==> src/rtl/axi4lite_pkg.sv <==
`default_nettype none
// ============================================================================
// Module      : axi4lite_pkg
// Description : Shared AXI4-Lite response codes and FSM state encodings for
//               the subordinate register file.
// Revision    : 1.0 - initial release
// ============================================================================
package axi4lite_pkg;

    // AXI response codes
    localparam logic [1:0] c_RESP_OKAY   = 2'b00;
    localparam logic [1:0] c_RESP_SLVERR = 2'b10;

    // Write FSM: idle, one of AW/W captured, response pending
    localparam logic [1:0] c_W_IDLE = 2'd0;
    localparam logic [1:0] c_W_WAIT = 2'd1;
    localparam logic [1:0] c_W_RESP = 2'd2;

    // Read FSM: idle, read data pending
    localparam logic [0:0] c_R_IDLE = 1'b0;
    localparam logic [0:0] c_R_DATA = 1'b1;

endpackage : axi4lite_pkg
`default_nettype wire

==> src/rtl/axi4lite_sub_regfile.sv <==
`default_nettype none
// ============================================================================
// Module      : axi4lite_sub_regfile
// Description : AXI4-Lite subordinate with byte-strobed 32-bit registers,
//               flat register export, per-word write pulses and a read-only
//               ID word at the top address.
// Revision    : 1.0 - initial release
// ============================================================================
module axi4lite_sub_regfile
    import axi4lite_pkg::*;
#(
    parameter int                            C_S_AXI_ADDR_WIDTH = 6,
    parameter int                            C_S_AXI_DATA_WIDTH = 32,
    parameter logic [C_S_AXI_DATA_WIDTH-1:0] ID_VALUE           = 32'h4553_0465,
    parameter bit                            WREADY_HOLD        = 1'b1
) (
    input  logic                                  S_AXI_ACLK,
    input  logic                                  S_AXI_ARESET,
    input  logic [C_S_AXI_ADDR_WIDTH-1:0]         S_AXI_AWADDR,
    input  logic                                  S_AXI_AWVALID,
    output logic                                  S_AXI_AWREADY,
    input  logic [C_S_AXI_DATA_WIDTH-1:0]         S_AXI_WDATA,
    input  logic [C_S_AXI_DATA_WIDTH/8-1:0]       S_AXI_WSTRB,
    input  logic                                  S_AXI_WVALID,
    output logic                                  S_AXI_WREADY,
    output logic [1:0]                            S_AXI_BRESP,
    output logic                                  S_AXI_BVALID,
    input  logic                                  S_AXI_BREADY,
    input  logic [C_S_AXI_ADDR_WIDTH-1:0]         S_AXI_ARADDR,
    input  logic                                  S_AXI_ARVALID,
    output logic                                  S_AXI_ARREADY,
    output logic [C_S_AXI_DATA_WIDTH-1:0]         S_AXI_RDATA,
    output logic [1:0]                            S_AXI_RRESP,
    output logic                                  S_AXI_RVALID,
    input  logic                                  S_AXI_RREADY,
    output logic [(2**(C_S_AXI_ADDR_WIDTH-2))*C_S_AXI_DATA_WIDTH-1:0] reg_out,
    output logic [2**(C_S_AXI_ADDR_WIDTH-2)-1:0]  reg_wr_stb
);

    localparam int c_DW       = C_S_AXI_DATA_WIDTH;
    localparam int c_IDX_W    = C_S_AXI_ADDR_WIDTH - 2;
    localparam int c_NUM_REGS = 2 ** c_IDX_W;

    // Writable storage excludes the ID word, which is a pure constant
    logic [c_DW-1:0]          r_regs  [c_NUM_REGS-1];
    logic [c_DW-1:0]          w_words [c_NUM_REGS];
    logic [c_NUM_REGS-1:0]    r_wr_stb;

    // Write channel state
    logic [1:0]               r_wstate, w_wstate_nxt;
    logic                     r_awready, r_wready, r_bvalid;
    logic                     w_awready_nxt, w_wready_nxt;
    logic [1:0]               r_bresp;
    logic [c_IDX_W-1:0]       r_aw_idx;
    logic [c_DW-1:0]          r_wdata;
    logic [c_DW/8-1:0]        r_wstrb;
    logic                     w_aw_hs, w_w_hs, w_cap_aw, w_cap_w, w_commit;
    logic                     w_commit_is_id;
    logic [c_IDX_W-1:0]       w_commit_idx;
    logic [c_DW-1:0]          w_commit_data;
    logic [c_DW/8-1:0]        w_commit_strb;

    // Read channel state
    logic [0:0]               r_rstate, w_rstate_nxt;
    logic                     r_arready, r_rvalid, w_ar_hs;
    logic [c_DW-1:0]          r_rdata;

    // Byte offset bits carry no meaning for word-aligned registers
    logic w_unused_addr_lsbs;
    assign w_unused_addr_lsbs = ^{S_AXI_AWADDR[1:0], S_AXI_ARADDR[1:0]};

    for (genvar gi = 0; gi < c_NUM_REGS - 1; gi++) begin : g_words
        assign w_words[gi] = r_regs[gi];
    end
    assign w_words[c_NUM_REGS-1] = ID_VALUE;

    for (genvar gi = 0; gi < c_NUM_REGS; gi++) begin : g_reg_out
        assign reg_out[gi*c_DW +: c_DW] = w_words[gi];
    end

    // W beats offered while the response is pending must not be consumed
    assign w_aw_hs = S_AXI_AWVALID && r_awready;
    assign w_w_hs  = S_AXI_WVALID && r_wready && (r_wstate != c_W_RESP);
    assign w_ar_hs = S_AXI_ARVALID && r_arready;

    // Write FSM next state, capture/commit decisions and next readies
    always_comb begin
        w_wstate_nxt  = r_wstate;
        w_cap_aw      = 1'b0;
        w_cap_w       = 1'b0;
        w_commit      = 1'b0;
        w_commit_idx  = r_aw_idx;
        w_commit_data = r_wdata;
        w_commit_strb = r_wstrb;
        case (r_wstate)
            c_W_IDLE: begin
                if (w_aw_hs && w_w_hs) begin
                    w_commit      = 1'b1;
                    w_commit_idx  = S_AXI_AWADDR[C_S_AXI_ADDR_WIDTH-1:2];
                    w_commit_data = S_AXI_WDATA;
                    w_commit_strb = S_AXI_WSTRB;
                    w_wstate_nxt  = c_W_RESP;
                end else if (w_aw_hs) begin
                    w_cap_aw     = 1'b1;
                    w_wstate_nxt = c_W_WAIT;
                end else if (w_w_hs) begin
                    w_cap_w      = 1'b1;
                    w_wstate_nxt = c_W_WAIT;
                end
            end
            c_W_WAIT: begin
                // The captured channel is the one whose ready is low
                if (!r_awready && w_w_hs) begin
                    w_commit      = 1'b1;
                    w_commit_data = S_AXI_WDATA;
                    w_commit_strb = S_AXI_WSTRB;
                    w_wstate_nxt  = c_W_RESP;
                end else if (!r_wready && w_aw_hs) begin
                    w_commit     = 1'b1;
                    w_commit_idx = S_AXI_AWADDR[C_S_AXI_ADDR_WIDTH-1:2];
                    w_wstate_nxt = c_W_RESP;
                end
            end
            c_W_RESP: begin
                if (r_bvalid && S_AXI_BREADY) w_wstate_nxt = c_W_IDLE;
            end
            default: w_wstate_nxt = c_W_IDLE;
        endcase

        w_awready_nxt = 1'b1;
        w_wready_nxt  = 1'b1;
        case (w_wstate_nxt)
            c_W_WAIT: begin
                w_awready_nxt = (r_wstate == c_W_IDLE) ? !w_cap_aw : r_awready;
                w_wready_nxt  = (r_wstate == c_W_IDLE) ? !w_cap_w  : r_wready;
            end
            c_W_RESP: begin
                w_awready_nxt = 1'b0;
                w_wready_nxt  = WREADY_HOLD;
            end
            default: ;
        endcase
    end

    assign w_commit_is_id = (w_commit_idx == c_IDX_W'(c_NUM_REGS - 1));

    // Write FSM state, readies, captured beat and response
    always_ff @(posedge S_AXI_ACLK or posedge S_AXI_ARESET) begin
        if (S_AXI_ARESET) begin
            r_wstate  <= c_W_IDLE;
            r_awready <= 1'b0;
            r_wready  <= 1'b0;
            r_bvalid  <= 1'b0;
            r_bresp   <= c_RESP_OKAY;
            r_aw_idx  <= '0;
            r_wdata   <= '0;
            r_wstrb   <= '0;
        end else begin
            r_wstate  <= w_wstate_nxt;
            r_awready <= w_awready_nxt;
            r_wready  <= w_wready_nxt;
            r_bvalid  <= (w_wstate_nxt == c_W_RESP);
            if (w_cap_aw) r_aw_idx <= S_AXI_AWADDR[C_S_AXI_ADDR_WIDTH-1:2];
            if (w_cap_w) begin
                r_wdata <= S_AXI_WDATA;
                r_wstrb <= S_AXI_WSTRB;
            end
            if (w_commit) r_bresp <= w_commit_is_id ? c_RESP_SLVERR : c_RESP_OKAY;
        end
    end

    // Register array byte-enable update and write pulse generation
    always_ff @(posedge S_AXI_ACLK or posedge S_AXI_ARESET) begin
        if (S_AXI_ARESET) begin
            for (int i = 0; i < c_NUM_REGS - 1; i++) r_regs[i] <= '0;
            r_wr_stb <= '0;
        end else begin
            r_wr_stb <= '0;
            if (w_commit && !w_commit_is_id) begin
                for (int b = 0; b < c_DW / 8; b++) begin
                    if (w_commit_strb[b]) r_regs[w_commit_idx][8*b +: 8] <= w_commit_data[8*b +: 8];
                end
                r_wr_stb[w_commit_idx] <= 1'b1;
            end
        end
    end

    // Read FSM next state
    always_comb begin
        w_rstate_nxt = r_rstate;
        case (r_rstate)
            c_R_IDLE: if (w_ar_hs) w_rstate_nxt = c_R_DATA;
            c_R_DATA: if (r_rvalid && S_AXI_RREADY) w_rstate_nxt = c_R_IDLE;
            default:  w_rstate_nxt = c_R_IDLE;
        endcase
    end

    // Read FSM state, ready/valid and captured read data (pre-write value)
    always_ff @(posedge S_AXI_ACLK or posedge S_AXI_ARESET) begin
        if (S_AXI_ARESET) begin
            r_rstate  <= c_R_IDLE;
            r_arready <= 1'b0;
            r_rvalid  <= 1'b0;
            r_rdata   <= '0;
        end else begin
            r_rstate  <= w_rstate_nxt;
            r_arready <= (w_rstate_nxt == c_R_IDLE);
            r_rvalid  <= (w_rstate_nxt == c_R_DATA);
            if (w_ar_hs) r_rdata <= w_words[S_AXI_ARADDR[C_S_AXI_ADDR_WIDTH-1:2]];
        end
    end

    assign S_AXI_AWREADY = r_awready;
    assign S_AXI_WREADY  = r_wready;
    assign S_AXI_BVALID  = r_bvalid;
    assign S_AXI_BRESP   = r_bresp;
    assign S_AXI_ARREADY = r_arready;
    assign S_AXI_RVALID  = r_rvalid;
    assign S_AXI_RDATA   = r_rdata;
    assign S_AXI_RRESP   = c_RESP_OKAY;
    assign reg_wr_stb    = r_wr_stb;

endmodule : axi4lite_sub_regfile
`default_nettype wire

==> config.mk <==
export PLATFORM = ihp-sg13g2
export DESIGN_NAME = axi4lite_sub_regfile
export DESIGN_NICKNAME = d
export VERILOG_FILES = /design/src/rtl/axi4lite_pkg.sv /design/src/rtl/axi4lite_sub_regfile.sv
export SDC_FILE = /design/constraint.sdc
export NUM_CORES = 1
export LEC_CHECK = 0
export BUFFER_PORTS_ARGS = -buffer_cell sg13g2_buf_2
export CORE_MARGIN = 20
export CORE_UTILIZATION = 42
export CTS_CLUSTER_SIZE = 8
export DETAILED_ROUTE_END_ITERATION = 12
export RECOVER_POWER = 50
export SLEW_MARGIN = 20
export SYNTH_ARGS = -nofsm -noshare
export SYNTH_HDL_FRONTEND = slang
export SYNTH_SLANG_ARGS = --single-unit
export TNS_END_PERCENT = 100
==> constraint.sdc <==
create_clock -name S_AXI_ACLK -period 11.46 [get_ports S_AXI_ACLK]
set_clock_uncertainty 0.2 [all_clocks]
set_input_delay 0.573 -clock S_AXI_ACLK [delete_from_list [all_inputs] [get_ports S_AXI_ACLK]]
set_output_delay 0.573 -clock S_AXI_ACLK [all_outputs]
set_load 0.03 [all_outputs]
* Word level (Yosys, flattened, before mapping)
Index checks and enable logic that the tools add are counted.
** Word-level totals
- RAM bits :: 0
- Flip-flop bits (word level) :: 577
- Output and inout bits :: 569
- Memory bits (read-only) :: 0
- Memories :: 0
- Word-level logic and storage cells :: 122
- Bits in latches :: 0
- Input bits :: 55
** Cells by class
- Reductions and logical operators :: 18
- Add/subtract/negate cells :: 0
- Bitwise gates (word level) :: 4
- Div/mod/pow operators :: 0
- $mul :: 0
- Equality and inequality tests :: 7
- Muxes and demuxes :: 61
- Shift-type cells :: 0
- Magnitude comparators :: 5
** Operators by type and width (number)
- 2-to-1 mux 480 bit :: 7
- bitwise mux 480 bit :: 4
- demux 32 bit (select 4 bit) :: 4
- 2-to-1 mux 32 bit :: 5
- binary-select mux 32 bit (select 4 bit) :: 1
- case mux 32 bit (2 select lines) :: 1
- 2-to-1 mux 16 bit :: 2
- 2-to-1 mux 24 bit :: 1
- 2-to-1 mux 4 bit :: 5
- 2-to-1 mux 1 bit :: 16
- case mux 4 bit (2 select lines) :: 2
- 2-to-1 mux 2 bit :: 7
- logical AND 1 bit :: 12
- greater-or-equal comparator 5 bit (second input constant) :: 2
- inverter 4 -> 5 bit :: 2
- 2-to-1 mux 8 bit :: 1
- case mux 1 bit (2 select lines) :: 3
- case mux 2 bit (3 select lines) :: 1
- zero test 1 bit :: 5
- < comparator 4 x 5 -> 1 bit (second input constant) :: 1
- < comparator 5 x 1 -> 1 bit (second input constant) :: 1
- demux 1 bit (select 4 bit) :: 1
- equality test 2 x 1 -> 1 bit (second input constant) :: 2
- equality test 2 bit (second input constant) :: 2
- 5 further kinds :: 7

* Logic depth before layout (Yosys ltp)
Gate-level depths: netlist of run 1.
- Word-level depth :: 21
- Gate-level depth with buffers :: 12
- Gate-level depth less buffers :: 6

* Worst setup path after synthesis of run 1
OpenSTA, ideal clock, no wires.
- Path type :: in2reg
- Start point :: in S_AXI_WVALID
- End point :: reg r_regs (netlist bit reg_out[112])
- Setup time :: 0.123 ns
- Data arrival time :: 1.696 ns
- Stages on the path :: 11
- Required time :: 11.137 ns
- Buffers on the path :: 5
- Slack :: 9.442 ns
- Path through :: nand3b_1 -> buf_4 -> a21o_1 -> buf_4 -> buf_16 -> mux2_1 -> and2_1 -> buf_4 -> and2_1 -> buf_4 -> mux2_1
** Between the ends
- Longest elaborated chain between the ends :: 18
- Elaborated cells on any way between the ends :: 39
- Those cells by class :: 2 x order compare; 1 x eq/ne; 28 x mux; 1 x bitwise; 7 x reduce/logical
** RTL lines
- from (decl) :: line axi4lite_sub_regfile.sv:24 : input logic S_AXI_WVALID,
- logical AND 1 bit * (2 in series) :: line axi4lite_sub_regfile.sv:83 : assign w_w_hs = S_AXI_WVALID && r_wready && (r_wstate != c_W_RESP);
- logical AND 1 bit, on equally long branches :: line axi4lite_sub_regfile.sv:113, axi4lite_sub_regfile.sv:97
- 2-to-1 mux 4 bit, on equally long branches :: line axi4lite_sub_regfile.sv:113, axi4lite_sub_regfile.sv:97
- case mux 4 bit (2 select lines) :: line axi4lite_sub_regfile.sv:95 : case (r_wstate)
- inverter 4 -> 5 bit (not written as such) :: line axi4lite_sub_regfile.sv:181 : if (w_commit_strb[b]) r_regs[w_commit_idx][8*b +: 8] <= w_commit_data[8*b +: 8];
- demux 32 bit (select 4 bit) :: line axi4lite_sub_regfile.sv:181
- bitwise mux 480 bit :: line axi4lite_sub_regfile.sv:181
- 2-to-1 mux 480 bit :: line axi4lite_sub_regfile.sv:181
- 2-to-1 mux 480 bit :: line axi4lite_sub_regfile.sv:179 : if (w_commit && !w_commit_is_id) begin
- bitwise mux 480 bit :: line axi4lite_sub_regfile.sv:181
- 2-to-1 mux 480 bit :: line axi4lite_sub_regfile.sv:181
- 2-to-1 mux 480 bit :: line axi4lite_sub_regfile.sv:179
- bitwise mux 480 bit :: line axi4lite_sub_regfile.sv:181
- 2-to-1 mux 480 bit :: line axi4lite_sub_regfile.sv:181
- 2-to-1 mux 480 bit :: line axi4lite_sub_regfile.sv:179
- bitwise mux 480 bit :: line axi4lite_sub_regfile.sv:181
- 2-to-1 mux 480 bit :: line axi4lite_sub_regfile.sv:181
- to (signal, indexed assignment) :: line axi4lite_sub_regfile.sv:181
- to (decl) :: line axi4lite_sub_regfile.sv:45 : logic [c_DW-1:0] r_regs [c_NUM_REGS-1];
Mark *: on every way between the ends. The rest lies on a longest branch, timed or not. The select of a mux whose other input is x is not followed.
A chain may end at the register's enable or synchronous reset.

* Worst setup path after layout of run 1
- Start point :: in S_AXI_ARADDR[2]
- End point :: reg r_rdata[25] (netlist: S_AXI_RDATA[25])
** Between the ends
- Longest elaborated chain between the ends :: 4
** RTL lines
- from (decl) :: line axi4lite_sub_regfile.sv:29 : input logic [C_S_AXI_ADDR_WIDTH-1:0] S_AXI_ARADDR,
- inverter 4 -> 5 bit (not written as such) :: line axi4lite_sub_regfile.sv:209 : if (w_ar_hs) r_rdata <= w_words[S_AXI_ARADDR[C_S_AXI_ADDR_WIDTH-1:2]];
- binary-select mux 32 bit (select 4 bit) :: line axi4lite_sub_regfile.sv:209
- 2-to-1 mux 32 bit (not written as such) (2 in series) :: line axi4lite_sub_regfile.sv:209
- to (signal assigned) :: line axi4lite_sub_regfile.sv:209
- to (decl) :: line axi4lite_sub_regfile.sv:66 : logic [c_DW-1:0] r_rdata;
No other way between the ends. The select of a mux whose other input is x is not followed.

==> results of run 1 <==
cells in the mapped netlist:
cell type / number
nor2_1: 26
a21o_1: 4
mux4_1: 94
tiehi: 1
nor3_2: 1
and3_1: 3
nor2b_1: 11
nand2_2: 29
a21oi_2: 1
mux2_1: 526
buf_4: 41
buf_2: 104
tielo: 1
xnor2_1: 1
nand3_1: 32
a221oi_1: 2
or2_1: 2
dfrbpq_1: 574
a21oi_1: 85
nand3b_1: 4
nand2_1: 224
nor4_1: 2
nor3_1: 1
mux2_2: 2
buf_8: 25
and2_1: 48
o21ai_1: 141
nand2b_1: 12
nor2_2: 4
inv_1: 35
and4_1: 1
a22oi_1: 29
buf_1: 118
or4_1: 1
buf_16: 2
state kept, by name, indices dropped and copies added, names as in the netlist:
signal / cells
S_AXI_RVALID: 1
S_AXI_RDATA: 32
S_AXI_AWREADY: 1
reg_wr_stb: 15
S_AXI_BVALID: 1
r_wstrb: 4
S_AXI_BRESP: 1
reg_out: 480
r_aw_idx: 4
S_AXI_WREADY: 1
r_wdata: 32
r_wstate: 1
S_AXI_ARREADY: 1
layout make-up:
class | instances | area share (%)
clock buffers | 97 | 7.59
clock inverters | 1 | 0.0125
inverters | 35 | 0.329
multi-input cells | 1286 | 32.7
flip-flops and latches | 574 | 48.5
tie cells | 36 | 0.451
repair buffers | 820 | 10.4
per-stage QoR:
step / total power, mW / hold slack [ps]
floorplan: 5.72 / 72.5
global placement: 6.55 / 75.7
detailed placement: 6.61 / 77.2
CTS: 8.45 / 84.6
global route: 8.59 / 23.8
finish: 8.29 / 79.1
worst min-delay path, delay by kind of cell, from the launching register on:
family	cells	cell delay [ps]
flops	1	170
simple gates	1	30
compound gates	1	40
placed cells by master, fill, tap and decap left out:
cell / instances
buf_2: 49
nand2b_1: 12
mux2_2: 2
nor3_1: 1
and4_1: 1
a221oi_1: 2
or2_1: 2
nor2_1: 26
buf_16: 97
o21ai_1: 141
nor3_2: 1
nand2_1: 224
tiehi: 12
a22oi_1: 29
a21o_1: 4
nand3b_1: 4
mux2_1: 526
and3_1: 3
nand3_1: 32
buf_1: 771
tielo: 24
nor4_1: 2
nor2_2: 4
nor2b_1: 11
nand2_2: 29
mux4_1: 94
inv_1: 35
or4_1: 1
and2_1: 48
dfrbpq_1: 574
a21oi_2: 1
inv_2: 1
a21oi_1: 85
xnor2_1: 1
power breakdown:
group / switching, mW / internal (mW)
Clock: 0.616 / 1.23
Sequential: 0.421 / 3.73
Combinational: 1.48 / 0.802
cells by family (layout without fill, tap and decap cells):
logic type                after synthesis  in the layout  share of synthesized area, %
muxes                                 622            622                          26.2
DFF                                   574            574                          55.9
and+or+nand+nor                       401            401                          6.54
buffers and inverters                 325            953                          6.49
AOI/OAI and AO/OA                     262            262                          4.89
other                                   2             36                        0.0288
xor gates and xnor gates                1              1                        0.0288
worst paths after layout:
path	from	end	slack (ps)
hold reg to reg	S_AXI_RDATA[12]	S_AXI_RDATA[12]	80
min in group asynchronous	S_AXI_ARESET	reg_wr_stb[0]	310
max in group asynchronous	S_AXI_ARESET	reg_out[163]	8690
setup / recovery	S_AXI_ARADDR[2]	S_AXI_RDATA[25]	8260
hold / removal	S_AXI_RDATA[12]	S_AXI_RDATA[12]	80
setup reg to reg	r_wstate[0]	reg_out[224]	8760
routing by layer:
metal   global-route usage, %  vias to the layer above  routed length, µm
Metal5                      0                        -                349
Metal4                  0.462                       24               4320
Metal3                   20.1                      483              66000
Metal2                   27.1                     9602              68500
Metal1                      -                     9430                  -
==> impl_summary.log, run 1 <==
[metrics] area of the multi-input gates: 0.0189 mm²
[metrics] reg2reg path depth: 8
[metrics] root buffer cell: buf_16
[metrics] remaining global-route overflow: 0
[metrics] drt total wl: 139,000 µm
[metrics] cell taking the most area after synthesis: dfrbpq_1
[metrics] TritonCTS buffer count: 89
[metrics] number of distinct library cells after synthesis: 35
[metrics] fin util: 49.3%
[metrics] clk buf depth: 3
[metrics] slew at the pin closest to its max-slew limit: 537 ps
[metrics] per-cell via count in the routed design: 6.86
[metrics] sequential cell area fraction in the yosys report: 55.9%
[metrics] critical path depth in cells: 9
[metrics] area used by sequential logic in the layout: 0.0281 mm²
[metrics] number of max-cap violations: 0
[metrics] cells along the critical path: buf_2, buf_1, buf_1, buf_1, buf_1, buf_1, mux4_1, mux4_1, mux2_1
[metrics] PostCTS Resize Cnt: 0
[metrics] max frequency: 312 MHz
[metrics] share of layout cells above drive strength 1: 6.46%
[metrics] crit path DAT: 3230 ps
[metrics] Setup Total Neg Slack: 0 ps
[metrics] final critical delay including setup and external delays: 3200 ps
[metrics] core outline area: 0.118 mm²
[metrics] H-tree levels: 4
[metrics] wire length per cell after detailed routing: 48.9 µm
[metrics] final setup vio count: 0
[metrics] last weighted congestion value of the routability-driven placer: 0.596
[metrics] status: complete, but fails checks
[metrics] number of buffer and inverter stages on the critical path: 6
[metrics] Warnings, synthesis: 1
[metrics] Largest delay share family, worst path: buffers and inverters
[metrics] area after detailed placement: 0.0545 mm²
[metrics] Inst Count DP: 2,751
[metrics] max-slew violations: 0
[metrics] slowest cell delay on critical path: 420 ps
[metrics] CP max FO: 8
[metrics] critical path required time: 11,490 ps
[metrics] final critical-path share of the clock period: 27.9%
[metrics] I/O pins: 624
[metrics] critical path capture point type: flop
[metrics] Area growth, synth to finish: 15.1%
[metrics] overall global routing resource usage: 11.8%
[metrics] Std-Cell Rows: 90
[metrics] setup slack at placement: 7930 ps
[metrics] TritonCTS clock tree: built
[metrics] Final HPWL DP: 112,000 µm
[metrics] # port buffers: 583
[metrics] first-pass GRT wire length: 192,000 µm
[metrics] DRT Pass-1 Iters: 5
[metrics] inserted tap cell count: 0
[metrics] most prevalent standard cell on the critical path: buf_1
[metrics] post-route ant nets: 0
[metrics] Setup WS post-layout: 8260 ps
[metrics] Hold/Removal Path Class: flop to flop
[metrics] Inserted Diodes: 0
[metrics] final design area excluding fillers: 0.0580 mm²
[metrics] Clock Pin Slew Worst Setup and Hold Paths: 30 ps
[metrics] Power Density: 143 mW/mm²
[metrics] Yosys top cell area share: 55.9%
[metrics] total number of clock tree sinks: 574
[metrics] kind of critical path: input port to flop
[metrics] top area cells in the synthesized netlist: dfrbpq_1, mux2_1, mux4_1
[metrics] insertion delay of the later-clocked pin in the worst-skew pair: 340 ps
[metrics] LEAKAGE: 4100 nW
[metrics] number of setup buffers added after CTS: 0
[metrics] worst hold path depth: 2
[metrics] starting DRC count in detailed routing: 1,207
[metrics] number of design rule violations left after detail routing: 0
[metrics] Filler Cell Count: 6,540
[metrics] Startpoint Class: input port
[metrics] cell count after synthesis: 2,187
[metrics] die boundary height: 386 µm
[metrics] effective utilization at floorplan: 42.8%
[metrics] Max IR drop VDD: 2030 µV
[metrics] via count of the first global-routing pass: 20,500
[metrics] Hold Fails Final Rpt: 0
[metrics] slowest library cell on the worst path: buf_1
[metrics] largest net degree at the start of global routing: 17
[metrics] via count: 19,500
[metrics] Post-Synthesis Cell Area: 0.0503 mm²
[metrics] violated checks: max-fanout violations
[metrics] RSZ-0062 raised after global routing: false
[metrics] floorplan die area: 0.149 mm²
[metrics] mean cell area of the mapped netlist: 23.0 µm²
[metrics] worst-case headroom to the max-slew limit: 78.6%
[metrics] number of antenna violations at the first check in global routing: 1
[metrics] Horiz. Die Dim: 386 µm
[metrics] max-fanout violation count: 1
[metrics] post-cts hold buffer count: 0
[metrics] #FFs+latches synth: 574
[metrics] final standard cell count with taps included and fillers excluded: 2,849
[metrics] Final #Nets: 2,897
Note: power is estimated with default switching activity, not from simulation.
==> inputs of run 2 (changes only) <==
- PLACE_DENSITY: default -> 0.67
- clock period: 11.46 -> 2.8 ns (I/O delays scaled with it)
==> run 2 against run 1 <==
The flow still finishes with violations (max-fanout violations); die area is the same; clock power grew to 4.1 times the previous value; final area grew 1.9%; setup slack lost 7800 ps; critical path depth shrank 2; count of clock-buffer cells in the layout is the same; routed wire length grew 0.30%.
==> impl_summary.log, run 2 (synthesis results as in run 1) <==
[metrics] Inst Count DP: 2,787 (was 2,751)
[metrics] net switching fraction of the power: 30.5% (was 30.4%)
[metrics] max-fanout violation count: 1 (unchanged)
[metrics] Inserted Diodes: 0 (unchanged)
[metrics] per-cell via count in the routed design: 6.88 (was 6.86)
[metrics] leading cell type in the layout, fill and taps excluded: buf_1 (unchanged)
[metrics] Clk network pwr share: 22.2% (was 22.3%)
[metrics] max frequency: 423 MHz
[metrics] largest net degree at the start of global routing: 17 (unchanged)
[metrics] floorplan die area: 0.149 mm² (unchanged)
[metrics] total number of clock tree sinks: 574 (unchanged)
[metrics] final critical-path share of the clock period: 84.4%
[metrics] DRT Pass-1 Iters: 5 (unchanged)
[metrics] # port buffers: 583 (unchanged)
[metrics] root buffer cell: buf_16 (unchanged)
[metrics] violated checks: max-fanout violations (unchanged)
[metrics] power dissipated by switching net loads: 10.4 mW (was 2.52 mW)
[metrics] top library cells by usage in the layout, fill and taps aside: buf_1, dfrbpq_1, mux2_1 (unchanged)
[metrics] Power Density: 576 mW/mm² (was 143 mW/mm²)
[metrics] via count: 20,200 (was 19,500)
[metrics] fin util: 50.2% (was 49.3%)
[metrics] slowest cell delay on critical path: 520 ps (was 420 ps)
[metrics] Clock Pin Slew Worst Setup and Hold Paths: 30 ps (about the same)
[metrics] max-slew violations: 0 (unchanged)
[metrics] TritonCTS buffer count: 89 (unchanged)
[metrics] last weighted congestion value of the routability-driven placer: 0.598 (was 0.596)
[metrics] Area growth, synth to finish: 17.3% (was 15.1%)
[metrics] inserted tap cell count: 0 (unchanged)
[metrics] critical path capture point type: flop (unchanged)
[metrics] insertion delay of the later-clocked pin in the worst-skew pair: 340 ps (about the same)
[metrics] critical path required time: 2810 ps (was 11,490 ps)
[metrics] Startpoint Class: flop (was input port)
[metrics] Std-Cell Rows: 90 (unchanged)
[metrics] clk buf depth: 3 (unchanged)
[metrics] crit path DAT: 2370 ps (was 3230 ps)
[metrics] via count of the first global-routing pass: 20,900 (was 20,500)
[metrics] combinational share of power: 27.8% (was 27.6%)
[metrics] Horiz. Die Dim: 386 µm (unchanged)
[metrics] Hold/Removal Path Class: input port to flop (was flop to flop)
[metrics] number of flip-flops in the largest register: 480 (unchanged)
[metrics] wire length per cell after detailed routing: 47.6 µm (was 48.9 µm)
[metrics] number of antenna violations at the first check in global routing: 0 (was 1)
[metrics] starting DRC count in detailed routing: 1,386 (was 1,207)
[metrics] cells along the critical path: buf_1, and2_1, nand3_1, a21o_1, nor2_2, nand2_1, mux2_1 (was buf_2, buf_1, buf_1, buf_1, buf_1, buf_1, mux4_1, mux4_1, mux2_1)
[metrics] number of design rule violations left after detail routing: 0 (unchanged)
[metrics] first-pass GRT wire length: 194,000 µm (was 192,000 µm)
[metrics] I/O pins: 624 (unchanged)
[metrics] CP max FO: 8 (unchanged)
[metrics] slowest library cell on the worst path: nand2_1 (was buf_1)
[metrics] drt total wl: 140,000 µm (was 139,000 µm)
[metrics] final critical delay including setup and external delays: 2360 ps
[metrics] final setup vio count: 0 (unchanged)
[metrics] post-route ant nets: 0 (unchanged)
[metrics] slew at the pin closest to its max-slew limit: 674 ps (was 537 ps)
[metrics] kind of critical path: flop to flop (was input port to flop)
[metrics] worst-case headroom to the max-slew limit: 73.1% (was 78.6%)
[metrics] status: complete, but fails checks (unchanged)
[metrics] portion of total power attributed to sequential cells: 50.0% (was 50.1%)
[metrics] Max IR drop VDD: 11,700 µV (was 2030 µV)
[metrics] Largest delay share family, worst path: simple AND/OR/NAND/NOR gates (was buffers and inverters)
[metrics] Final HPWL DP: 113,000 µm (was 112,000 µm)
[metrics] number of max-cap violations: 0 (unchanged)
[metrics] number of buffer and inverter stages on the critical path: 1 (was 6)
[metrics] RSZ-0062 raised after global routing: false (unchanged)
[metrics] LEAKAGE: 4060 nW (was 4100 nW)
[metrics] share of layout cells above drive strength 1: 6.75% (was 6.46%)
[metrics] Setup Total Neg Slack: 0 ps (unchanged)
[metrics] overall global routing resource usage: 11.8% (about the same)
[metrics] Int Power: 23.7 mW (was 5.76 mW)
[metrics] die boundary height: 386 µm (unchanged)
[metrics] TritonCTS clock tree: built (unchanged)
[metrics] core outline area: 0.118 mm² (unchanged)
[metrics] effective utilization at floorplan: 42.8% (unchanged)
[metrics] final standard cell count with taps included and fillers excluded: 2,933 (was 2,849)
[metrics] Hold Fails Final Rpt: 0 (unchanged)
[metrics] Final #Nets: 2,981 (was 2,897)
[metrics] remaining global-route overflow: 0 (unchanged)
[metrics] H-tree levels: 4 (unchanged)
run 2: cell types whose count changed in the layout (fill, tap and decap cells not counted), sizes merged:
cell,change
dlygate4sd3,+48
buf,+36
run 2: worst min-delay path, delay by kind of cell:
kind | cells | cell delay (ps)
muxes | 1 | 100
buffers and inverters | 1 | 170
AOI/OAI and AO/OA | 1 | 110
run 2: what timing repair did:
| item | CTS | global route |
|---|---|---|
| resized for setup | 0 | 0 |
| hold buffers | 48 | 0 |
| setup buffers | 0 | 0 |
| hold endpoints to repair | 119 | 0 |
run 2: routing by layer:
| layer | wire length, µm | vias to the layer above | track usage [%] |
|---|---|---|---|
| Metal5 | 246 | - | 0.0729 |
| Metal4 | 4950 | 8 | 0.662 |
| Metal3 | 66000 | 579 | 20.0 |
| Metal2 | 68400 | 9956 | 27.2 |
| Metal1 | - | 9624 | - |
run 2: path summary, 6_finish.rpt:
| kind | cells past startpoint | from | end | slack (ps) |
|---|---|---|---|---|
| max | 7 | S_AXI_AWREADY | reg_out[322] | 440 |
| min | 3 | S_AXI_ARADDR[5] | S_AXI_RDATA[10] | 50 |
| max reg2reg | 7 | S_AXI_AWREADY | reg_out[322] | 440 |
| min reg2reg | 2 | S_AXI_RDATA[29] | S_AXI_RDATA[29] | 80 |
| max in group asynchronous | 7 | S_AXI_ARESET | reg_out[34] | 930 |
| min in group asynchronous | 4 | S_AXI_ARESET | reg_out[125] | 550 |
run 2: final cells by class:
type | count | area [µm²]
multi-input cells | 1286 | 18900
repair buffers | 904 | 7120
tie cells | 36 | 261
clock buffers | 97 | 4400
inverters | 35 | 191
flip-flops and latches | 574 | 28100
clock inverters | 1 | 7.26
fillers | 6455 | 58500
run 2: through the flow:
step	cell area (µm²)	setup slack (ps)	power, mW	hold WS, ps
2_1_floorplan	50600	971	23.0	37.8
3_3_place_gp	54800	513	26.8	71.4
3_5_place_dp	54800	449	27.1	77.1
4_1_cts	60000	447	34.6	23.6
5_1_grt	59000	325	35.2	38.5
6_report	59000	436	34.0	50.7
run 2: power groups by stage:
stage / combinational [mW] / sequential, mW / clock, mW
2_1_floorplan: 4.27 / 18.8 / 0
3_3_place_gp: 9.84 / 17.0 / 0
3_5_place_dp: 9.97 / 17.1 / 0
4_1_cts: 10.1 / 17.0 / 7.55
5_1_grt: 10.1 / 17.3 / 7.86
6_report: 9.46 / 17.0 / 7.56
==> inputs of run 3 (changes only) <==
- PLACE_DENSITY: 0.67 -> default
- clock period: 2.8 -> 2.4 ns (I/O delays scaled with it)
==> run 3 against run 2 <==
The flow still finishes with violations (max-fanout violations); critical path type unchanged; maximum frequency is 4.4% higher; count of clock-buffer cells in the layout is the same; worst hold slack better by 31 ps; via count shrank 1.1%; combinational power grew 18%; sequential power is 16% higher; utilization is 0.30 points higher; highest routed layer unchanged; largest power group unchanged; power increased by 17%; setup slack got worse by 300 ps.
==> impl_summary.log, run 3 (synthesis results as in run 1) <==
[metrics] Power Total: 39.8 mW (was 34.0 mW)
[metrics] floorplan die area: 0.149 mm² (unchanged)
[metrics] root buffer cell: buf_16 (unchanged)
[metrics] number of design rule violations left after detail routing: 0 (unchanged)
[metrics] via count of the first global-routing pass: 21,000 (was 20,900)
[metrics] share of layout cells above drive strength 1: 7.52% (was 6.75%)
[metrics] status: complete, but fails checks (unchanged)
[metrics] largest net degree at the start of global routing: 17 (unchanged)
[metrics] final setup vio count: 0 (unchanged)
[metrics] Hold Worst Slack: 81.7 ps (was 50.7 ps)
[metrics] starting DRC count in detailed routing: 1,124 (was 1,386)
[metrics] final critical-path share of the clock period: 94.4% (was 84.4%)
[metrics] Clock Pin Slew Worst Setup and Hold Paths: 20 ps (was 30 ps)
[metrics] Area growth, synth to finish: 18.0% (was 17.3%)
[metrics] number of antenna violations at the first check in global routing: 0 (unchanged)
[metrics] clk buf depth: 3 (unchanged)
[metrics] setup slack at placement: 70.4 ps (was 449 ps)
[metrics] Std-Cell Rows: 90 (unchanged)
[metrics] overall global routing resource usage: 11.9% (was 11.8%)
[metrics] Filler Cell Count: 6,487 (was 6,455)
[metrics] TritonCTS clock tree: built (unchanged)
[metrics] Setup Total Neg Slack: 0 ps (unchanged)
[metrics] leading cell type in the layout, fill and taps excluded: buf_1 (unchanged)
[metrics] Inserted Diodes: 0 (unchanged)
[metrics] total number of clock tree sinks: 574 (unchanged)
[metrics] Setup WS post-layout: 135 ps (was 436 ps)
[metrics] Horiz. Die Dim: 386 µm (unchanged)
[metrics] insertion delay of the later-clocked pin in the worst-skew pair: 350 ps (was 340 ps)
[metrics] via count: 20,000 (was 20,200)
[metrics] per-cell via count in the routed design: 6.73 (was 6.88)
[metrics] first-pass GRT wire length: 195,000 µm (was 194,000 µm)
[metrics] wire length per cell after detailed routing: 47.4 µm (was 47.6 µm)
[metrics] violated checks: max-fanout violations (unchanged)
[metrics] CP max FO: 8 (unchanged)
[metrics] TritonCTS buffer count: 89 (unchanged)
[metrics] Final HPWL DP: 114,000 µm (was 113,000 µm)
[metrics] number of max-cap violations: 0 (unchanged)
[metrics] slew at the pin closest to its max-slew limit: 484 ps (was 674 ps)
[metrics] last weighted congestion value of the routability-driven placer: 0.594 (was 0.598)
[metrics] Hold Fails Final Rpt: 0 (unchanged)
[metrics] max frequency: 441 MHz (was 423 MHz)
[metrics] core outline area: 0.118 mm² (unchanged)
[metrics] post-route ant nets: 0 (unchanged)
[metrics] Power Density: 671 mW/mm² (was 576 mW/mm²)
[metrics] die boundary height: 386 µm (unchanged)
[metrics] Final #Nets: 3,013 (was 2,981)
[metrics] worst-case headroom to the max-slew limit: 80.7% (was 73.1%)
[metrics] I/O pins: 624 (unchanged)
[metrics] max-fanout violation count: 1 (unchanged)
[metrics] Max IR drop VDD: 10,200 µV (was 11,700 µV)
[metrics] DRT Pass-1 Iters: 4 (was 5)
[metrics] number of flip-flops in the largest register: 480 (unchanged)
[metrics] H-tree levels: 4 (unchanged)
[metrics] drt total wl: 141,000 µm (was 140,000 µm)
[metrics] inserted tap cell count: 0 (unchanged)
[metrics] critical path required time: 2420 ps (was 2810 ps)
[metrics] LEAKAGE: 4030 nW (was 4060 nW)
[metrics] final critical delay including setup and external delays: 2270 ps (was 2360 ps)
[metrics] Hold/Removal Path Class: flop to flop (was input port to flop)
[metrics] kind of critical path: flop to flop (unchanged)
[metrics] critical path capture point type: flop (unchanged)
[metrics] fin util: 50.5% (was 50.2%)
[metrics] max-slew violations: 0 (unchanged)
[metrics] crit path DAT: 2280 ps (was 2370 ps)
[metrics] remaining global-route overflow: 0 (unchanged)
[metrics] effective utilization at floorplan: 42.8% (unchanged)
[metrics] RSZ-0062 raised after global routing: false (unchanged)
[metrics] Startpoint Class: flop (unchanged)
[metrics] # port buffers: 583 (unchanged)
[metrics] top library cells by usage in the layout, fill and taps aside: buf_1, dfrbpq_1, mux2_1 (unchanged)
==> run 3: changes by cell type in the layout (fill, tap and decap cells not counted), sizes merged <==
| cell | change |
|---|---|
| buf | +31 |
| dlygate4sd3 | +1 |
==> run 3: power breakdown <==
group | internal (mW) | total, mW | switching [mW]
sequential | 17.8 | 19.8 | 2.01
combinational | 3.96 | 11.2 | 7.20
clock | 5.87 | 8.84 | 2.97
==> run 3: cell type report <==
cell class	count	area, µm²	area share [%]
Clock inverter	1	7.26	0.0122
Timing Repair Buffer	936	7460	12.6
Clock buffer	97	4400	7.41
Inverter	35	191	0.321
Multi-Input combinational cell	1286	18900	31.9
Sequential cell	574	28100	47.3
Tie cell	36	261	0.440
==> run 3: repair_timing <==
action	4_1_cts	5_1_grt
hold endpoints to repair	151	0
setup buffers	0	5
hold buffers	49	0
gates resized for setup	0	5
endpoints found under the setup margin	0	155
==> run 3: path summary, 6_finish.rpt <==
kind	from	endpoint	slack (ps)	cells past startpoint
worst max-delay path	S_AXI_WREADY	reg_out[232]	130	7
worst min-delay path	S_AXI_RDATA[8]	S_AXI_RDATA[8]	80	2
worst max register to register	S_AXI_WREADY	reg_out[232]	130	7
worst min register to register	S_AXI_RDATA[8]	S_AXI_RDATA[8]	80	2
max in group asynchronous	S_AXI_ARESET	reg_out[428]	500	7
min in group asynchronous	S_AXI_ARESET	r_wdata[25]	580	4
==> run 3: through the flow <==
stage,cell area [µm²],std cells
after floorplan,50600,2221
after global placement,55100,2812
after detailed placement,55100,2813
after CTS,60300,2960
after global routing,59400,2965
final,59400,2965
==> run 3: layer usage <==
layer | GRT usage [%] | wire length (µm) | part of all wire [%] | vias to the layer above
Metal5 | 0.0273 | 73 | 0.052 | -
Metal4 | 0.310 | 3760 | 2.7 | 9
Metal3 | 20.2 | 66700 | 47 | 432
Metal2 | 27.8 | 70100 | 50 | 9847
Metal1 | - | - | - | 9667
==> run 3: critical path, stage by stage (launching register included) <==
cell      delay (ps)
dfrbpq_1         260
nand3b_1         180
a21o_1           260
buf_4            150
mux2_1           290
and2_1           210
and2_1           340
mux2_1           230
